### src/rtl/fetch_unit_pkg.sv
// Shared constants and payload types for the instruction fetch stage.
package fetch_unit_pkg;

    localparam logic [31:0] DEFAULT_RESET_PC = 32'h0000_0000;
    localparam int unsigned INST_WIDTH       = 32;
    localparam int unsigned PC_WIDTH         = 32;
    localparam logic [31:0] PC_STEP          = 32'd4;

    typedef struct packed {
        logic [PC_WIDTH-1:0]   pc;
        logic [INST_WIDTH-1:0] instr;
    } fetch_entry_t;

    localparam int unsigned ENTRY_WIDTH = PC_WIDTH + INST_WIDTH;

    // Instruction addresses are always word aligned.
    function automatic logic [PC_WIDTH-1:0] align_pc(input logic [PC_WIDTH-1:0] pc);
        return {pc[PC_WIDTH-1:2], 2'b00};
    endfunction

endpackage

### src/rtl/fetch_queue.sv
// Small circular FIFO with flush and occupancy count; power-of-two depth.
module fetch_queue #(
    parameter  int unsigned DEPTH = 2,
    parameter  int unsigned WIDTH = 64,
    localparam int unsigned CNT_W = $clog2(DEPTH + 1)
) (
    input  logic             clk_i,
    input  logic             rst_ni,
    input  logic             push_i,
    input  logic [WIDTH-1:0] data_i,
    input  logic             pop_i,
    input  logic             flush_i,
    output logic [WIDTH-1:0] head_o,
    output logic [CNT_W-1:0] count_o
);

    localparam int unsigned PTR_W = $clog2(DEPTH);

    logic [WIDTH-1:0] mem_q [DEPTH];
    logic [PTR_W-1:0] wr_ptr_q, wr_ptr_d;
    logic [PTR_W-1:0] rd_ptr_q, rd_ptr_d;
    logic [CNT_W-1:0] count_q, count_d;
    logic             push_ok;
    logic             pop_ok;

    assign pop_ok  = pop_i && (count_q != '0);
    assign push_ok = push_i && ((count_q < CNT_W'(DEPTH)) || pop_ok);

    always_comb begin
        wr_ptr_d = wr_ptr_q;
        rd_ptr_d = rd_ptr_q;
        count_d  = count_q;
        if (flush_i) begin
            wr_ptr_d = '0;
            rd_ptr_d = '0;
            count_d  = '0;
        end else begin
            if (push_ok) begin
                wr_ptr_d = wr_ptr_q + PTR_W'(1);
            end
            if (pop_ok) begin
                rd_ptr_d = rd_ptr_q + PTR_W'(1);
            end
            count_d = count_q + CNT_W'(push_ok) - CNT_W'(pop_ok);
        end
    end

    always_ff @(posedge clk_i or negedge rst_ni) begin
        if (!rst_ni) begin
            wr_ptr_q <= '0;
            rd_ptr_q <= '0;
            count_q  <= '0;
        end else begin
            wr_ptr_q <= wr_ptr_d;
            rd_ptr_q <= rd_ptr_d;
            count_q  <= count_d;
        end
    end

    // Storage needs no reset: occupancy alone decides what is visible.
    always_ff @(posedge clk_i) begin
        if (push_ok && !flush_i) begin
            mem_q[wr_ptr_q] <= data_i;
        end
    end

    assign head_o  = mem_q[rd_ptr_q];
    assign count_o = count_q;

endmodule

### src/rtl/fetch_unit.sv
// Instruction fetch stage: PC, credit-limited memory requests, instruction queue, redirect flush.
module fetch_unit
    import fetch_unit_pkg::*;
#(
    parameter logic [31:0] RESET_PC    = DEFAULT_RESET_PC,
    parameter int unsigned QUEUE_DEPTH = 2
) (
    input  logic                  clk_i,
    input  logic                  rst_ni,
    output logic                  imem_req_valid_o,
    input  logic                  imem_req_ready_i,
    output logic [PC_WIDTH-1:0]   imem_addr_o,
    input  logic                  imem_rsp_valid_i,
    input  logic [INST_WIDTH-1:0] imem_rsp_data_i,
    input  logic                  redirect_i,
    input  logic [PC_WIDTH-1:0]   redirect_pc_i,
    output logic                  instr_valid_o,
    input  logic                  instr_ready_i,
    output logic [INST_WIDTH-1:0] instruction_o,
    output logic [PC_WIDTH-1:0]   pc_o
);

    localparam int unsigned CNT_W  = $clog2(QUEUE_DEPTH + 1);
    localparam int unsigned USED_W = CNT_W + 1;
    localparam int unsigned DROP_W = 8;

    logic [PC_WIDTH-1:0] pc_q, pc_d;
    logic [DROP_W-1:0]   drop_q, drop_d;

    fetch_entry_t        iq_din, iq_head;
    logic [CNT_W-1:0]    iq_count;
    logic                iq_empty;
    logic                iq_push, iq_pop;

    logic [PC_WIDTH-1:0] pcq_head;
    logic [CNT_W-1:0]    inflight;

    logic [USED_W-1:0]   used;
    logic                credit;
    logic                req_fire;
    logic                rsp_keep;

    // A slot being popped this cycle is already free for a new request.
    assign used     = USED_W'(iq_count) + USED_W'(inflight) - USED_W'(iq_pop);
    assign credit   = used < USED_W'(QUEUE_DEPTH);
    assign iq_empty = (iq_count == '0);

    assign imem_req_valid_o = rst_ni && credit && !redirect_i;
    assign imem_addr_o      = pc_q;
    assign req_fire         = imem_req_valid_o && imem_req_ready_i;

    assign instr_valid_o = !iq_empty && !redirect_i;
    assign instruction_o = iq_empty ? '0 : iq_head.instr;
    assign pc_o          = iq_empty ? '0 : iq_head.pc;
    assign iq_pop        = instr_valid_o && instr_ready_i;

    assign rsp_keep     = imem_rsp_valid_i && (drop_q == '0) && !redirect_i;
    assign iq_push      = rsp_keep;
    assign iq_din.pc    = pcq_head;
    assign iq_din.instr = imem_rsp_data_i;

    fetch_queue #(
        .DEPTH (QUEUE_DEPTH),
        .WIDTH (ENTRY_WIDTH)
    ) u_instr_queue (
        .clk_i   (clk_i),
        .rst_ni  (rst_ni),
        .push_i  (iq_push),
        .data_i  (iq_din),
        .pop_i   (iq_pop),
        .flush_i (redirect_i),
        .head_o  (iq_head),
        .count_o (iq_count)
    );

    // PCs of requests still owed a response; its occupancy is the in-flight count.
    fetch_queue #(
        .DEPTH (QUEUE_DEPTH),
        .WIDTH (PC_WIDTH)
    ) u_inflight_pc_queue (
        .clk_i   (clk_i),
        .rst_ni  (rst_ni),
        .push_i  (req_fire),
        .data_i  (pc_q),
        .pop_i   (rsp_keep),
        .flush_i (redirect_i),
        .head_o  (pcq_head),
        .count_o (inflight)
    );

    always_comb begin
        pc_d   = pc_q;
        drop_d = drop_q;
        if (redirect_i) begin
            pc_d   = align_pc(redirect_pc_i);
            drop_d = drop_q + DROP_W'(inflight) - DROP_W'(imem_rsp_valid_i);
        end else begin
            if (req_fire) begin
                pc_d = pc_q + PC_STEP;
            end
            if (imem_rsp_valid_i && (drop_q != '0)) begin
                drop_d = drop_q - DROP_W'(1);
            end
        end
    end

    always_ff @(posedge clk_i or negedge rst_ni) begin
        if (!rst_ni) begin
            pc_q   <= RESET_PC;
            drop_q <= '0;
        end else begin
            pc_q   <= pc_d;
            drop_q <= drop_d;
        end
    end

endmodule

### config.mk
export PLATFORM = ihp-sg13g2
export DESIGN_NAME = fetch_unit
export DESIGN_NICKNAME = d
export VERILOG_FILES = /design/src/rtl/fetch_unit_pkg.sv /design/src/rtl/fetch_queue.sv /design/src/rtl/fetch_unit.sv
export SDC_FILE = /design/constraint.sdc
export NUM_CORES = 1
export LEC_CHECK = 0
export BUFFER_PORTS_ARGS = -buffer_cell sg13g2_buf_2
export CAP_MARGIN = 20
export CORE_MARGIN = 20
export CORE_UTILIZATION = 30
export CTS_CLUSTER_DIAMETER = 150
export CTS_CLUSTER_SIZE = 7
export DETAILED_ROUTE_END_ITERATION = 8
export PLACE_DENSITY = 0.59
export RECOVER_POWER = 25
export REMOVE_ABC_BUFFERS = 1
export SYNTH_ARGS = -nofsm -noshare
export SYNTH_HDL_FRONTEND = slang
export SYNTH_SLANG_ARGS = --single-unit
export TNS_END_PERCENT = 100
### constraint.sdc
create_clock -name clk_i -period 1.5 [get_ports clk_i]
set_input_delay 0 -clock clk_i [delete_from_list [all_inputs] [get_ports clk_i]]
set_output_delay 0 -clock clk_i [all_outputs]
set_load 0.01 [all_outputs]
==> summary.txt <==
Status
  • Status: finished, final reports clean

Floorplan
  • Row count: 68
  • DIE WIDTH: 302.8 µm
  • Die H: 302.8 µm
  • Core Box Area: 0.06749 mm²
  • Starting Density: 0.3071
  • TAP cells: 0
  • DIE AREA: 0.09171 mm²
  • I/O pin cnt: 168

Cells and area
  • Layout net count: 1748
  • Commonest non-fill, non-tap cell in the layout: dfrbpq_1
  • FILL cells: 4162
  • Storage cell area: 0.01127 mm²
  • Area grow syn2layout: 31.86%
  • Area of the multi-input gates: 0.008279 mm²
  • Most frequent cells in the layout: dfrbpq_1, tiehi, nand2_1
  • Proportion of layout cells with a drive suffix above 1: 0.1479
  • Ant. Diodes: 0
  • Final core occ: 0.4049
  • Finished Cell Area: 0.02733 mm²

Synthesis
  • Post-synthesis average cell area: 18.21 µm²
  • Count of state elements after synthesis: 230
  • Synthesized instance count: 1138
  • Netlist cell types: 37
  • Synth top area share: 0.5437
  • Cell taking the most area after synthesis: dfrbpq_1
  • Synth area leaders: dfrbpq_1, mux2_1, nand2_1
  • Top_reg_cell synth: dfrbpq_1
  • Synthesis Warnings: 1
  • Share of the yosys chip area belonging to registers: 0.5437
  • Post-synthesis cell area: 0.02073 mm²

GRT
  • Total track usage: 0.06402
  • Total gr overflow: 0
  • Global route hottest layer: Metal2
  • Metal2 usage: 0.1519
  • Number of global-route vias before repair: 9802
  • Initial antenna violation count: 0
  • Metal4 GRT Util: 0.0001387
  • GR Util Metal3: 0.1082
  • First-pass GRT wire length: 69.21 mm
  • Pin count of the biggest net entering global routing: 9

Routing
  • Post-route DRC: 0
  • 1st-iter DRT viols: 324
  • Via density: 5.466
  • Antenna-violating nets left: 0
  • WL/cell: 26.80 µm
  • Pre-antenna DRT Iters: 4
  • Via count: 9204
  • WL final: 45.12 mm

Clocking
  • H-tree levels: 3
  • CTS Buffer Depth: 3
  • Clk pin slew, worst setup/hold paths: 30 ps
  • CTS Root Cell: buf_8
  • CTS tree: done
  • Number of sinks on the clock net: 230
  • Total CTS buffers: 42
  • Clk Latency, worst-skew pair: 300 ps

Critical path
  • Critical Path Start: instr_ready_i
  • Worst Path Class, Setup: primary input to flop
  • CP peak stage delay: 370 ps
  • Most numerous cell on the critical path: buf_2
  • CP bufs+invs: 4
  • WP data arrival: 1600 ps
  • R2r startpoint: imem_addr_o[16]
  • CP max stage cell: dlygate4sd3_1
  • Worst EP required: 1660 ps
  • CP endpoint kind: flop
  • Worst Path Max Fanout: 8
  • Crit-path leading delay family: buffers and inverters
  • Worst setup SP type: primary input
  • Crit-path cells: dlygate4sd3_1, buf_2, nand2b_1, a21o_1, a221oi_1, buf_2, buf_1, nand4_1, xor2_1, o21ai_1

Job
  • Maxcap violations: 0

STA
  • Max-slew headroom at the worst pin: 0.8799
  • Part of the cycle the worst path needs: 0.9595
  • Final hold vios: 0
  • Fin Hold WS: 36.89 ps
  • Worst-margin pin slew: 301.3 ps
  • Max Clk Rate: 0.6948 GHz
  • Slew Viols, Final: 0
  • Setup Skew: 10.18 ps
  • Final setup margin: 60.75 ps
  • RSZ-0062 raised after global routing: yes
  • Final setup viols: 0
  • Max-fanout violation count: 0
  • Final min period: 1439 ps

Placed design
  • Area after DPL: 0.02420 mm²
  • Port Buffers: 161
  • RD Place Congestion: 0.5559
  • Place WS: -3.540 ps
  • DP Wirelength: 34.97 mm

Pwr
  • Maximum vdd drop: 8.846 mV
  • Pwr/cell area: 648.8 mW/mm²
  • LEAKAGE: 2678 nW

Worst hold path
  • Worst Hold Class: primary input to flop
  • Hold Startpoint: redirect_i
==> routing by layer <==
| metal | routed length, µm | share of wire |
|---|---|---|
| Metal5 | 28 | 0.00062 |
| Metal4 | 528 | 0.012 |
| Metal3 | 20970 | 0.46 |
| Metal2 | 23600 | 0.52 |
==> repair_timing <==
| item | 4_1_cts | 5_1_grt |
|---|---|---|
| gates resized for setup | 1 | 16 |
| hold endpoints to repair | 99 | 0 |
| setup endpoints to repair | 4 | 47 |
| hold buffers | 64 | 0 |
| setup buffers | 0 | 5 |
| pin swaps | 0 | 7 |
==> power breakdown <==
part,total [mW],switching (mW),internal [mW]
registers,9.64,0.269,9.37
logic,1.76,0.891,0.867
clock network,6.33,2.04,4.30
==> registers in the layout, summed over array words and instances (netlist names) <==
| signal | count |
|---|---|
| drop_q | 8 |
| u_inflight_pc_queue.rd_ptr_q | 1 |
| u_inflight_pc_queue.count_o | 2 |
| u_inflight_pc_queue.mem_q | 60 |
| u_instr_queue.count_o | 2 |
| imem_addr_o | 30 |
| u_instr_queue.wr_ptr_q | 1 |
| u_inflight_pc_queue.wr_ptr_q | 1 |
| u_instr_queue.mem_q | 124 |
| u_instr_queue.rd_ptr_q | 1 |
==> cells in the mapped netlist (9+ instances only) <==
cell	number
xnor2_1	10
nand2_1	165
dfrbpq_1	230
o21ai_1	98
and2_1	14
nand3_1	22
nor2b_1	35
inv_1	20
buf_4	23
and3_1	9
buf_2	18
mux2_1	127
a21o_1	9
nor2_1	24
nand4_1	22
nand2b_1	70
a21oi_1	111
xor2_1	14
a22oi_1	11
buf_1	63
==> worst reg2reg max path, stage delays in order, from the launching register on <==
cell	delay [ps]
dfrbpq_1	170
and4_2	210
nand4_1	110
buf_2	110
buf_8	80
nor4_2	160
nand4_1	210
mux2_1	180
o21ai_1	40
==> logic make-up after synthesis <==
logic type | synth area share
muxes | 0.1112
buffers and inverters | 0.05690
and+or+nand+nor | 0.1638
DFF | 0.5437
xor gates and xnor gates | 0.01681
AOI/OAI and AO/OA | 0.1070
other | 0.0007004
==> per-stage QoR <==
step | total power, mW | instances | setup TNS, ps
after floorplan | 10.71 | 1216 | -192270
after global placement | 11.28 | 1564 | 0
after detailed placement | 11.35 | 1565 | -3.540
after CTS | 17.84 | 1679 | 0
after global routing | 18.32 | 1684 | -84.16
final | 17.73 | 1684 | 0
==> area by class of cell <==
cell class,count,area share
Multi-Input combinational cell,778,0.3029
Timing Repair Buffer,418,0.1564
Inverter,20,0.003984
Clock buffer,49,0.07416
Sequential cell,230,0.4124
Tie cell,188,0.04993
Clock inverter,1,0.0001992
==> path summary, 6_finish.rpt <==
| kind | end | slack (ps) | cells past startpoint |
|---|---|---|---|
| min in group asynchronous | u_inflight_pc_queue.count_o[0] | 330 | 2 |
| setup / recovery | imem_addr_o[14] | 60 | 10 |
| hold / removal | u_instr_queue.rd_ptr_q | 40 | 3 |
| setup reg to reg | imem_addr_o[27] | 90 | 8 |
| hold reg to reg | u_instr_queue.mem_q[0][45] | 280 | 2 |
| max in group asynchronous | imem_addr_o[18] | 600 | 4 |
Note: power is estimated with default switching activity, not from simulation.
